==> config.mk <==
export PLATFORM = ihp-sg13g2
export DESIGN_NAME = rand_pick_requester
export DESIGN_NICKNAME = d
export VERILOG_FILES = /design/src/rtl/rand_pick_requester_pkg.sv /design/src/rtl/rand_pick_requester_lfsr7.sv /design/src/rtl/rand_pick_requester.sv
export SDC_FILE = /design/constraint.sdc
export NUM_CORES = 1
export LEC_CHECK = 0
export BUFFER_PORTS_ARGS = -buffer_cell sg13g2_buf_2
export CAP_MARGIN = 10
export CORE_MARGIN = 30
export CORE_UTILIZATION = 45
export DETAILED_ROUTE_END_ITERATION = 12
export HOLD_SLACK_MARGIN = 0.12
export PLACE_DENSITY = 0.72
export SETUP_SLACK_MARGIN = 0.4
export SYNTH_ARGS = -nofsm -noshare
export SYNTH_HDL_FRONTEND = slang
export SYNTH_SLANG_ARGS = --single-unit
==> constraint.sdc <==
create_clock -name clk -period 1.4 [get_ports clk]
set_input_delay 0.14 -clock clk [delete_from_list [all_inputs] [get_ports clk]]
set_output_delay 0.14 -clock clk [all_outputs]
set_load 0.01 [all_outputs]
==> src/rtl/rand_pick_requester_pkg.sv <==
// GameControl shared definitions for the random tile picker: FSM state
// encodings, LFSR geometry/seed and the modulo-unit request bundle.
package rand_pick_requester_pkg;

    // LFSR geometry: 7-bit Fibonacci, x^7 + x^6 + 1 (maximal, period 127).
    localparam int                LFSR_W        = 7;
    localparam logic [LFSR_W-1:0] LFSR_TAPS     = 7'h60;
    localparam logic [LFSR_W-1:0] LFSR_SEED_DEF = 7'h5A;

    // Requester FSM encodings.
    localparam logic [1:0] ST_IDLE  = 2'd0;
    localparam logic [1:0] ST_ISSUE = 2'd1;
    localparam logic [1:0] ST_WAIT  = 2'd2;
    localparam logic [1:0] ST_DONE  = 2'd3;

    // Operands handed to the shared modulo unit.
    typedef struct packed {
        logic [6:0] a;
        logic [6:0] b;
    } mod_req_t;

    // One Fibonacci step: shift toward the MSB, feed back the tap parity.
    function automatic logic [LFSR_W-1:0] lfsr_next(
        input logic [LFSR_W-1:0] s
    );
        return {s[LFSR_W-2:0], ^(s & LFSR_TAPS)};
    endfunction

endpackage

==> src/rtl/rand_pick_requester_lfsr7.sv <==
// Free-running 7-bit LFSR with a synchronous seed load.
// Ports: clk; load_i (reload seed); state_o (current LFSR value).
module rand_pick_requester_lfsr7
    import rand_pick_requester_pkg::*;
#(
    parameter logic [LFSR_W-1:0] SEED = LFSR_SEED_DEF
) (
    input  logic              clk,
    input  logic              load_i,
    output logic [LFSR_W-1:0] state_o
);

    // An all-zero seed would lock the LFSR; fall back to the default.
    localparam logic [LFSR_W-1:0] SEED_SAFE =
        (SEED == '0) ? LFSR_SEED_DEF : SEED;

    logic [LFSR_W-1:0] state_q;
    logic [LFSR_W-1:0] state_d;

    assign state_d = lfsr_next(state_q);

    always_ff @(posedge clk) begin
        if (load_i) begin
            state_q <= SEED_SAFE;
        end else begin
            state_q <= state_d;
        end
    end

    assign state_o = state_q;

endmodule

==> src/rtl/rand_pick_requester.sv <==
// Random tile-index picker: draws an LFSR value, has the shared modulo
// unit reduce it by the deck count and returns an index in [0, deck_cnt-1].
// Ports: clk, rst / interboard_rst (sync, active-high, same effect);
//   req, deck_cnt (pick request); busy, pick_valid, pick_idx, pick_err
//   (result side); mod_a, mod_b, mod_start, mod_ready, mod_done, mod_ans
//   (modulo-unit handshake).
// Optional: define RAND_TIMEOUT_EN for a TIMEOUT_CYCLES watchdog in WAIT.
module rand_pick_requester
    import rand_pick_requester_pkg::*;
#(
    parameter logic [6:0] LFSR_SEED      = LFSR_SEED_DEF,
    parameter int         TIMEOUT_CYCLES = 255
) (
    input  logic       clk,
    input  logic       rst,
    input  logic       interboard_rst,
    input  logic       req,
    input  logic [6:0] deck_cnt,
    output logic       busy,
    output logic       pick_valid,
    output logic [6:0] pick_idx,
    output logic       pick_err,
    output logic [6:0] mod_a,
    output logic [6:0] mod_b,
    output logic       mod_start,
    input  logic       mod_ready,
    input  logic       mod_done,
    input  logic [6:0] mod_ans
);

    logic       reset_w;
    logic [6:0] lfsr_w;

    logic [1:0] state_q, state_d;
    mod_req_t   op_q, op_d;
    logic [6:0] idx_q, idx_d;
    logic       start_q, start_d;
    logic       valid_q, valid_d;
    logic       err_q, err_d;

    assign reset_w = rst | interboard_rst;

    rand_pick_requester_lfsr7 #(
        .SEED    (LFSR_SEED)
    ) u_lfsr (
        .clk     (clk),
        .load_i  (reset_w),
        .state_o (lfsr_w)
    );

`ifdef RAND_TIMEOUT_EN
    localparam logic [7:0] TMO_LAST = 8'(TIMEOUT_CYCLES - 1);

    // Counts WAIT cycles already spent; cleared on entry to WAIT.
    logic [7:0] tmo_q, tmo_d;
`else
    // Keeps the parameter referenced in builds without the watchdog.
    logic unused_tmo;
    assign unused_tmo = |TIMEOUT_CYCLES;
`endif

    always_comb begin
        state_d = state_q;
        op_d    = op_q;
        idx_d   = idx_q;
        start_d = 1'b0;
        valid_d = 1'b0;
        err_d   = 1'b0;
`ifdef RAND_TIMEOUT_EN
        tmo_d   = tmo_q;
`endif
        case (state_q)
            ST_IDLE: begin
                if (req) begin
                    if (deck_cnt != 7'd0) begin
                        op_d.a  = lfsr_w;
                        op_d.b  = deck_cnt;
                        state_d = ST_ISSUE;
                    end else begin
                        err_d = 1'b1;
                    end
                end
            end
            ST_ISSUE: begin
                // Start is a registered pulse; leave only after it was seen.
                if (start_q) begin
                    state_d = ST_WAIT;
`ifdef RAND_TIMEOUT_EN
                    tmo_d   = 8'd0;
`endif
                end else if (mod_ready) begin
                    start_d = 1'b1;
                end
            end
            ST_WAIT: begin
                if (mod_done) begin
                    idx_d   = mod_ans;
                    valid_d = 1'b1;
                    state_d = ST_DONE;
                end
`ifdef RAND_TIMEOUT_EN
                else if (tmo_q == TMO_LAST) begin
                    err_d   = 1'b1;
                    state_d = ST_IDLE;
                end else begin
                    tmo_d = tmo_q + 8'd1;
                end
`endif
            end
            ST_DONE: begin
                state_d = ST_IDLE;
            end
            default: begin
                state_d = ST_IDLE;
            end
        endcase
    end

    always_ff @(posedge clk) begin
        if (reset_w) begin
            state_q <= ST_IDLE;
            op_q    <= '0;
            idx_q   <= '0;
            start_q <= 1'b0;
            valid_q <= 1'b0;
            err_q   <= 1'b0;
        end else begin
            state_q <= state_d;
            op_q    <= op_d;
            idx_q   <= idx_d;
            start_q <= start_d;
            valid_q <= valid_d;
            err_q   <= err_d;
        end
    end

`ifdef RAND_TIMEOUT_EN
    always_ff @(posedge clk) begin
        if (reset_w) begin
            tmo_q <= 8'd0;
        end else begin
            tmo_q <= tmo_d;
        end
    end
`endif

    assign busy       = (state_q != ST_IDLE);
    assign pick_valid = valid_q;
    assign pick_idx   = idx_q;
    assign pick_err   = err_q;
    assign mod_a      = op_q.a;
    assign mod_b      = op_q.b;
    assign mod_start  = start_q;

endmodule

==> implementation parameters, run 1 <==
Parameter                              Value

Clock tree
  Clock net sink count    33
  Clock-pin slew on the worst setup and hold paths    0.04 ns
  Worst-skew pair later-pin latency    about 0.22 ns
  Root buffer selected by CTS    sg13g2_buf_4
  CTS buffer count    9
  Worst-case clock buffer depth    2
  TritonCTS clock tree    built
  Max H-tree Level    3

Floorplan
  Overall die area    18310 sq um
  Tap cell count    0
  I/O Pins    45
  Standard-cell row count    19
  Die Y    135.3 um
  Initial Utilization    a little under half
  Die width    135.3 um
  CORE AREA    5378 sq um

Worst setup path
  Worst Path Arrival    1.04 ns
  Worst setup path class    reg -> reg
  Required time at the worst-slack endpoint    1.50 ns
  Cells on worst reg2reg path    5
  Highest fanout seen on the critical path    8
  Category of the worst setup path capture point    register
  Startpoint class of the critical path    register

Logic synthesis
  Number of warnings printed during yosys synthesis    1
  Mean Syn Cell Area    18.50 sq um
  Synth area leader    sg13g2_dfrbpq_1
  Cell types occupying the most area after synthesis    sg13g2_dfrbpq_1 63%, sg13g2_nand2_1 8.2%, sg13g2_o21ai_1 5.3%, sg13g2_a21oi_1 3.6%, sg13g2_nand3_1 3.2%
  Post-synthesis instance area    2553 sq um
  Ys flop type    sg13g2_dfrbpq_1
  Number of distinct library cell variants in the gate-level netlist after synthesis    25
  Register area share after synthesis    63.33%
  Seq cells post-synth    33
  Most repeated cell in the gate-level netlist after synthesis    sg13g2_dfrbpq_1
  Post-Syn Instances    138
  Cell types with the highest counts after synthesis    33 x sg13g2_dfrbpq_1, 29 x sg13g2_nand2_1, 15 x sg13g2_o21ai_1, 10 x sg13g2_a21oi_1, 9 x sg13g2_nand3_1
  Synth top area share    63.33%

Finish
  Share of final-layout standard cells stronger than drive strength 1    approximately a quarter
  Area growth from synthesis to layout    42.93%
  Final-stage net count    between 200 and 300
  # diodes    0
  Final-layout fill cell count    between 200 and 300

Global route
  Pin count of the biggest net entering global routing    9
  Via count of the first global-routing pass    1325
  Antenna violations before repair    0
  Total track usage    4.490%
  Aggregate global routing overflow    0
  First-pass GRT wire length    8755 um

Drt
  Remaining number of nets flagged by the antenna check after routing    0
  Detail-routed net length per standard cell    about 24 um
  Drt pass-1 iters    4
  WL Metal2    between 3000 and 4000 um
  Final wirelength    about 5900 um
  Mean number of vias per cell    5.124
  First DRT Iteration DRCs    49
  # DRC    0
  Routed vias    between 1000 and 1500
  Metal3 wirelength from detailed routing    2458 um
  Routed Metal4 length    131 um

STA
  Clock tree skew after final layout    0.004086 ns
  Count of final setup violators    0
  Final hold viol count    0
  Final setup TNS    0 ns
  RSZ-0062 raised after global routing    false
  Final slew viol count    0
  Normalized max-slew margin    ~92%
  Tmin final    ~0.94 ns
  Max-fanout violation count    0
  Highest Clock Rate    1062 MHz
  Worst-Margin Slew    0.2068 ns
  Final period utilization    about two thirds

Place
  Final weighted congestion in routability-driven placement    approximately 0.52
  Count of buffers inserted at the top-level ports    44
  Post-detail-place hpwl    4456 um

Min path
  Hold Path Cell Cnt    3
  Type of the tightest min-delay check    in -> reg

Outcome
  Outcome    finished, final reports clean

Pwr
  Design Power    1.926 mW
  Leakage    127.2 nW
  Power density of the placed cells    between 500 and 600 nW/um^2
  Max VDD drop    4.416 mV

Job
  Max-cap check violation count    0
-- per-layer routing --
layer | share of wire [%] | track usage (%)
Metal2 | 56 | 11.76
Metal3 | 42 | 6.642
Metal4 | 2.2 | 0.1521
Metal5 | 0 | 0
-- power breakdown --
group          total, mW  switching, mW  internal (mW)
clock network      0.494          0.243          0.250
registers           1.30        0.00905           1.29
logic              0.132         0.0640         0.0678
total               1.93          0.316           1.61
-- cells by family after synthesis --
group                  Yosys count  synth area share (%)
AND/OR/NAND/NOR                 67                 22.89
flip-flops                      33                 63.33
AO/OA/AOI/OAI                   25                 8.884
buffers and inverters           11                 4.051
XOR/XNOR                         1                0.5686
other                            1                0.2843
-- cell type report --
class | instances | area, sq um | share of cell area [%]
clock inverter | 7 | 38.10 | 1.044
tie | 33 | 239.5 | 6.564
clock buffer | 9 | 130.6 | 3.580
multi-input combinational | 93 | 829.2 | 22.72
inverter | 2 | 10.89 | 0.2984
timing repair buffer | 73 | 780.2 | 21.38
sequential | 33 | 1620 | 44.41
-- worst max-delay path, cell delays in order, from the launching register on --
cell             delay [ns]
sg13g2_dfrbpq_2        0.21
sg13g2_nor2_1          0.08
sg13g2_and2_2          0.14
sg13g2_and2_2          0.16
sg13g2_buf_4           0.14
sg13g2_o21ai_1         0.08
-- cells in the final DEF (no fill, tap or decap) --
cell type | synthesis | routed
sg13g2_or2_1 | 1 | 1
sg13g2_dlygate4sd3_1 | 0 | 17
sg13g2_nor2_1 | 4 | 4
sg13g2_nor4_2 | 1 | 1
sg13g2_and2_1 | 5 | 3
sg13g2_nor2b_1 | 1 | 1
sg13g2_nor4_1 | 1 | 1
sg13g2_xnor2_1 | 1 | 1
sg13g2_tiehi | 1 | 33
sg13g2_and4_1 | 1 | 1
sg13g2_and2_2 | 0 | 2
sg13g2_nor3_1 | 1 | 1
sg13g2_inv_1 | 2 | 9
sg13g2_nand2_1 | 29 | 29
sg13g2_o21ai_1 | 15 | 15
sg13g2_buf_2 | 2 | 45
sg13g2_nand3b_1 | 1 | 1
sg13g2_buf_4 | 1 | 11
sg13g2_nand2_2 | 1 | 1
sg13g2_nand4_1 | 5 | 5
sg13g2_dfrbpq_1 | 33 | 31
sg13g2_nor2_2 | 1 | 1
sg13g2_dfrbpq_2 | 0 | 2
sg13g2_nand2b_1 | 6 | 6
sg13g2_buf_1 | 5 | 9
sg13g2_a21oi_1 | 10 | 10
sg13g2_nand3_1 | 9 | 9
-- path summary, 6_finish.rpt --
| check | start | slack, ns | to |
|---|---|---|---|
| setup reg to reg | state_q[1]$_SDFFE_PP0P_ | 0.46 | mod_a[0]$_SDFFE_PP0P_ |
| setup / recovery | state_q[1]$_SDFFE_PP0P_ | 0.46 | mod_a[0]$_SDFFE_PP0P_ |
| hold reg to reg | u_lfsr.state_o[4]$_SDFF_PP1_ | 0.28 | u_lfsr.state_o[5]$_SDFF_PP0_ |
| hold / removal | deck_cnt[1] | 0.15 | pick_err$_SDFF_PP0_ |
-- per-stage QoR --
step	cells	hold WS (ns)	setup WS, ns	utilization [%]	area, sq um
CTS	248	0.1394	0.4103	67.41	3625
floorplan	170	0.2294	0.4988	-	2785
global placement	215	0.2632	0.3741	58.87	3166
finish	250	0.1471	0.4583	67.85	3649
detailed placement	215	0.2677	0.3152	58.87	3166
global route	250	0.1306	0.3973	67.85	3649
-- state kept, by name, summed over array words and instances (netlist names) --
| signal | count |
|---|---|
| mod_a | 7 |
| mod_b | 7 |
| mod_start | 1 |
| pick_err | 1 |
| pick_idx | 7 |
| pick_valid | 1 |
| state_q | 2 |
| u_lfsr.state_o | 7 |
-- what timing repair did --
action / 4_1_cts / 5_1_grt
hold buffers: 17 / 0
setup endpoints to repair: 10 / 10
gates resized for setup: 5 / 3
endpoints found under the hold margin: 16 / 0
pin swaps: 0 / 1
setup buffers: 0 / 2
No activity file was read; power rests on OpenSTA's default activity.
==> run 2: changes to the inputs <==
--- a/config.mk
+++ b/config.mk
@@ -11,7 +11,7 @@
 export CORE_UTILIZATION = 45
 export DETAILED_ROUTE_END_ITERATION = 12
 export HOLD_SLACK_MARGIN = 0.12
-export PLACE_DENSITY = 0.72
+export PLACE_DENSITY = 0.75
 export SETUP_SLACK_MARGIN = 0.4
 export SYNTH_ARGS = -nofsm -noshare
 export SYNTH_HDL_FRONTEND = slang
==> constraint.sdc (replaced) <==
create_clock -name clk -period 0.8 [get_ports clk]
set_input_delay 0.08 -clock clk [delete_from_list [all_inputs] [get_ports clk]]
set_output_delay 0.08 -clock clk [all_outputs]
set_load 0.01 [all_outputs]
==> implementation parameters, run 2 (synthesized netlist as in run 1, its figures left out) <==
Parameter                              Value

Finish
  Commonest cells after routing, fill and taps aside    48 x sg13g2_buf_2, 39 x sg13g2_buf_1, 33 x sg13g2_tiehi
  Final-stage net count    roughly 290
  Post-route standard cell area excluding fillers    between 3000 and 4000 sq um
  Share of final-layout standard cells stronger than drive strength 1    35.14%
  Multi-input combinational cell area    889.1 sq um
  Commonest non-fill, non-tap cell in the layout    sg13g2_buf_2
  Area growth from synthesis to layout    54.37%
  Final-layout fill cell count    249
  FF/Latch Area    around 1600 sq um
  # diodes    0

STA
  Worst setup slack after layout    -0.005756 ns
  Normalized max-slew margin    ~93%
  Final setup TNS    -0.01628 ns
  RSZ-0062 raised after global routing    true
  Clock tree skew after final layout    0.004940 ns
  Worst-Margin Slew    0.1781 ns
  Final slew viol count    0
  Final period utilization    100.7%
  Max-fanout violation count    0
  Count of final setup violators    5
  Tmin final    0.8058 ns
  Highest Clock Rate    1241 MHz
  Final hold viol count    0

Clock tree
  Worst-skew pair later-pin latency    0.22 ns
  Max H-tree Level    3
  Worst-case clock buffer depth    2
  TritonCTS clock tree    built
  Root buffer selected by CTS    sg13g2_buf_4
  CTS buffer count    9
  Clock net sink count    33
  Clock-pin slew on the worst setup and hold paths    around 0.040 ns

Floorplan
  Tap cell count    0
  I/O Pins    45
  Overall die area    18310 sq um
  CORE AREA    5378 sq um
  Initial Utilization    47.47%
  Standard-cell row count    19
  Die width    between 100 and 150 um
  Die Y    135.3 um

Global route
  Total track usage    4.501%
  First-pass GRT wire length    8834 um
  Via count of the first global-routing pass    ~1400
  Aggregate global routing overflow    0
  Pin count of the biggest net entering global routing    9
  Antenna violations before repair    0

Pwr
  Combinational Power Share    7.5%
  Power density of the placed cells    856.5 nW/um^2
  Max VDD drop    approximately 8.9 mV
  Switch share    16.09%
  Leakage    116.5 nW
  Reg power frac    around 68%
  Clock network power share    between 20% and 30%
  Internal cell power    2.832 mW
  Psw    approximately 0.54 mW

Drt
  Drt pass-1 iters    4
  Final wirelength    5845 um
  # DRC    0
  Detail-routed net length per standard cell    21.18 um
  Remaining number of nets flagged by the antenna check after routing    0
  Mean number of vias per cell    4.808
  First DRT Iteration DRCs    40
  Routed vias    between 1000 and 1500

Place
  Count of buffers inserted at the top-level ports    44
  Cell area after placement    3357 sq um
  Post-detail-place hpwl    around 4500 um
  Final weighted congestion in routability-driven placement    roughly 0.52

Worst setup path
  Required time at the worst-slack endpoint    0.89 ns
  Startpoint class of the critical path    register
  Critical register-to-register path startpoint    state_q[0]$_SDFFE_PP0P_
  Highest fanout seen on the critical path    8
  Worst setup path class    reg -> reg
  Worst setup path startpoint    state_q[0]$_SDFFE_PP0P_
  Worst Path Arrival    0.90 ns
  Category of the worst setup path capture point    register

Min path
  Beginning of the worst hold path    mod_ready
  Type of the tightest min-delay check    in -> reg

Job
  Max-cap check violation count    0

Outcome
  Outcome    finished, violations left
  Violated checks    negative setup slack
run 2: cell types whose count changed in the layout (fill, tap and decap cells not counted), moves of 2 or more:
cell / change
sg13g2_nor2_1: -2
sg13g2_buf_8: +12
sg13g2_nand2_1: -8
sg13g2_dfrbpq_1: -5
sg13g2_buf_4: -2
sg13g2_and2_2: +2
sg13g2_dfrbpq_2: +5
sg13g2_and2_1: -2
sg13g2_nand2_2: +8
sg13g2_buf_1: +30
sg13g2_dlygate4sd3_1: -17
sg13g2_buf_2: +3
sg13g2_nor2_2: +2
run 2: path summary, 6_finish.rpt:
path,end,slack [ns],depth (start not counted)
worst max register to register,mod_b[3]$_SDFFE_PP0P_,-0.006,6
worst max-delay path,mod_b[3]$_SDFFE_PP0P_,-0.006,6
worst min register to register,u_lfsr.state_o[5]$_SDFF_PP0_,0.27,1
worst min-delay path,mod_start$_SDFF_PP0_,0.02,3
run 2: timing repair:
| action | 4_1_cts | 5_1_grt |
|---|---|---|
| setup endpoints to repair | 54 | 56 |
| gates cloned | 0 | 0 |
| setup buffers | 25 | 5 |
| pin swaps | 20 | 15 |
| hold endpoints to repair | 16 | 16 |
| resized for setup | 18 | 18 |
run 2: metrics by stage:
step / util (%) / total power, mW / std cells / setup WS, ns / hold WS (ns)
floorplan: - / 2.425 / 170 / -0.04036 / 0.1693
global placement: 62.42 / 2.498 / 230 / -0.02079 / 0.2381
detailed placement: 62.42 / 2.505 / 230 / -0.04789 / 0.2390
CTS: 70.99 / 3.376 / 271 / 0.004864 / 0.01029
global route: 73.28 / 3.492 / 276 / -0.07135 / 0.01009
finish: 73.28 / 3.375 / 276 / -0.005756 / 0.01797
run 2: worst max-delay path: stages, from the launching register on:
cell and delay [ns]:
sg13g2_dfrbpq_2 0.19, sg13g2_nor2_2 0.07, sg13g2_and2_2 0.13, sg13g2_buf_8 0.09, sg13g2_buf_8 0.07, sg13g2_nand3_1 0.07
sg13g2_o21ai_1 0.05
run 2: cell type report:
cell class | instances | area share (%)
inverters | 2 | 0.3223
clock buffers | 9 | 3.315
flip-flops and latches | 33 | 41.34
multi-input cells | 93 | 22.56
clock inverters | 7 | 0.9669
repair buffers | 99 | 25.41
tie cells | 33 | 6.077
run 2: power groups by stage:
stage | clock, mW | combinational (mW) | sequential, mW
floorplan | 0 | 0.121 | 2.30
global placement | 0 | 0.199 | 2.30
detailed placement | 0 | 0.204 | 2.30
CTS | 0.861 | 0.238 | 2.28
global route | 0.936 | 0.277 | 2.28
finish | 0.843 | 0.253 | 2.28
run 2: metal layers:
metal   GRT usage (%)  vias to the layer above  routed length [um]
Metal2          12.37                      590                3635
Metal4        0.07606                        0                  52
Metal5              0                        -                   0
Metal1              -                      729                   -
Metal3          6.267                        8                2157
==> run 3: changes to the inputs <==
--- a/config.mk
+++ b/config.mk
@@ -5,13 +5,14 @@
 export SDC_FILE = /design/constraint.sdc
 export NUM_CORES = 1
 export LEC_CHECK = 0
+export ABC_AREA = 1
 export BUFFER_PORTS_ARGS = -buffer_cell sg13g2_buf_2
 export CAP_MARGIN = 10
 export CORE_MARGIN = 30
 export CORE_UTILIZATION = 45
 export DETAILED_ROUTE_END_ITERATION = 12
 export HOLD_SLACK_MARGIN = 0.12
-export PLACE_DENSITY = 0.75
+export PLACE_DENSITY = 0.73
 export SETUP_SLACK_MARGIN = 0.4
 export SYNTH_ARGS = -nofsm -noshare
 export SYNTH_HDL_FRONTEND = slang
==> implementation parameters, run 3 <==
Parameter                              Value

Logic synthesis
  Register area share after synthesis    55.31%
  Number of distinct library cell variants in the gate-level netlist after synthesis    21
  Synth top area share    55.31%
  Ys flop type    sg13g2_dfrbpq_1
  Synth area leader    sg13g2_dfrbpq_1
  Cell types occupying the most area after synthesis    sg13g2_dfrbpq_1 55%, sg13g2_nand2_2 8.6%, sg13g2_inv_1 7.4%, sg13g2_nand2_1 7.0%, sg13g2_nor2b_2 5.2%
  Cell types with the highest counts after synthesis    40 x sg13g2_inv_1, 33 x sg13g2_dfrbpq_1, 28 x sg13g2_nand2_1, 23 x sg13g2_nand2_2, 12 x sg13g2_nor2b_2
  Post-synthesis instance area    2923 sq um
  Seq cells post-synth    33
  Number of warnings printed during yosys synthesis    1
  Most repeated cell in the gate-level netlist after synthesis    sg13g2_inv_1
  Mean Syn Cell Area    15.89 sq um
  Post-Syn Instances    184

Drt
  Routed vias    about 1300
  # DRC    0
  Drt pass-1 iters    4
  First DRT Iteration DRCs    60
  Final wirelength    between 5000 and 6000 um
  Remaining number of nets flagged by the antenna check after routing    0
  Detail-routed net length per standard cell    17.82 um
  Mean number of vias per cell    between 4 and 5

Min path
  Type of the tightest min-delay check    in -> reg
  Beginning of the worst hold path    mod_ready
  End of the worst hold path    mod_start$_SDFF_PP0_
  Hold Path Cell Cnt    3

Place
  Post-detail-place hpwl    4401 um
  Count of buffers inserted at the top-level ports    44
  Dpl cells    276
  Final weighted congestion in routability-driven placement    around 0.51
  Cell area after placement    3710 sq um

STA
  Final slew viol count    0
  Tmin final    roughly 0.85 ns
  Normalized max-slew margin    93.60%
  Count of final setup violators    25
  RSZ-0062 raised after global routing    true
  Worst-Margin Slew    0.1605 ns
  Final hold viol count    0
  Worst Hold Slack    0.01653 ns
  Clock tree skew after final layout    roughly 0.004 ns
  Max-fanout violation count    0
  Final period utilization    106.4%
  Highest Clock Rate    ~1200 MHz
  Worst setup slack after layout    -0.05125 ns

Worst setup path
  Capturing point of the worst reg2reg path    mod_b[0]$_SDFFE_PP0P_
  Highest fanout seen on the critical path    8
  Slack of the worst reg-to-reg path    -0.05 ns
  Worst setup path startpoint    state_q[1]$_SDFFE_PP0P_
  Cells on worst reg2reg path    8
  Startpoint class of the critical path    register
  Worst Path Arrival    approximately 0.96 ns
  Critical register-to-register path startpoint    state_q[1]$_SDFFE_PP0P_
  Required time at the worst-slack endpoint    around 0.9 ns
  Category of the worst setup path capture point    register
  Worst setup path class    reg -> reg

Global route
  Pin count of the biggest net entering global routing    9
  Aggregate global routing overflow    0
  Antenna violations before repair    0
  Via count of the first global-routing pass    1441
  Total track usage    4.072%
  First-pass GRT wire length    8668 um

Clock tree
  CTS buffer count    9
  Clock-pin slew on the worst setup and hold paths    0.04 ns
  TritonCTS clock tree    built
  Root buffer selected by CTS    sg13g2_buf_4
  Worst-skew pair later-pin latency    0.22 ns
  Clock net sink count    33
  Worst-case clock buffer depth    2
  Max H-tree Level    3

Floorplan
  CORE AREA    about 6400 sq um
  Standard-cell row count    21
  Overall die area    19770 sq um
  Initial Utilization    about 46%
  I/O Pins    45
  Die width    140.6 um
  Tap cell count    0
  Die Y    ~140 um

Finish
  Non-filler cells, final    317
  Util after Layout    between 60% and 70%
  Final-stage net count    332
  Commonest cells after routing, fill and taps aside    43 x sg13g2_buf_2, 39 x sg13g2_inv_1, 34 x sg13g2_buf_1
  Share of final-layout standard cells stronger than drive strength 1    42.59%
  Commonest non-fill, non-tap cell in the layout    sg13g2_buf_2
  Post-route standard cell area excluding fillers    4264 sq um
  # diodes    0
  Area growth from synthesis to layout    45.87%

Job
  Max-cap check violation count    0

Pwr
  Leakage    157.4 nW
  Power density of the placed cells    817.4 nW/um^2
  Max VDD drop    about 7.5 mV
  Design Power    3.485 mW

Outcome
  Violated checks    negative setup slack
  Outcome    finished, violations left
==> run 3: how the worst max path moves through the flow <==
stage,cells after the start,slack [ns],to
global route,7,-0.13,pick_idx[0]$_SDFFE_PP0P_
finish,8,-0.05,mod_b[0]$_SDFFE_PP0P_
floorplan,8,-0.06,mod_b[0]$_SDFFE_PP0P_
detailed placement,8,-0.05,mod_a[6]$_SDFFE_PP0P_
CTS,7,-0.06,pick_idx[1]$_SDFFE_PP0P_
global placement,8,-0.02,mod_a[2]$_SDFFE_PP0P_
==> run 3: per-stage QoR <==
step	TNS, ns	setup WS, ns
5_1_grt	-2.559	-0.1286
6_report	-0.9408	-0.05125
3_3_place_gp	-0.2616	-0.02377
2_1_floorplan	-0.5955	-0.05956
3_5_place_dp	-0.4988	-0.05230
4_1_cts	-1.048	-0.06238
==> run 3: per-layer routing <==
metal   share of wire (%)  track usage (%)  routed length [um]
Metal2                 62            11.29                3530
Metal3                 36            5.639                2057
Metal4                1.1                0                  61
Metal5                  0                0                   0
==> run 3: worst max-delay path: stages (launching register included) <==
cell and delay (ns):
sg13g2_dfrbpq_2 0.21, sg13g2_inv_8 0.03, sg13g2_nand2_2 0.06, sg13g2_nor2_2 0.06, sg13g2_nor2b_2 0.16, sg13g2_buf_8 0.12
sg13g2_nand2_2 0.05, sg13g2_nand2_2 0.03, sg13g2_nor2b_2 0.03
==> run 3: layout make-up <==
class | instances | area, sq um
clock buffers | 9 | 130.6
flip-flops and latches | 33 | 1631
multi-input cells | 102 | 1012
repair buffers | 90 | 943.5
inverters | 43 | 268.5
fillers | 340 | 2099
tie cells | 33 | 239.5
clock inverters | 7 | 38.10
==> run 3: cells by family (layout without fill, tap and decap cells) <==
| family | after synthesis | count (layout) | share of synthesized area [%] |
|---|---|---|---|
| other | 1 | 33 | 0.2483 |
| AO/OA/AOI/OAI | 20 | 20 | 6.207 |
| buffers and inverters | 48 | 149 | 11.73 |
| flip-flops | 33 | 33 | 55.31 |
| AND/OR/NAND/NOR | 82 | 82 | 26.51 |
==> run 3: power breakdown <==
group / switching (mW) / internal, mW / total (mW)
Combinational: 0.164 / 0.185 / 0.349
Sequential: 0.0153 / 2.27 / 2.29
Clock: 0.409 / 0.438 / 0.847
Total: 0.588 / 2.90 / 3.49
==> run 3: repair_timing <==
item,CTS,global route
hold endpoints to repair,16,15
gates resized for setup,21,19
setup buffers,21,4
endpoints found under the setup margin,56,58
pin swaps,3,5
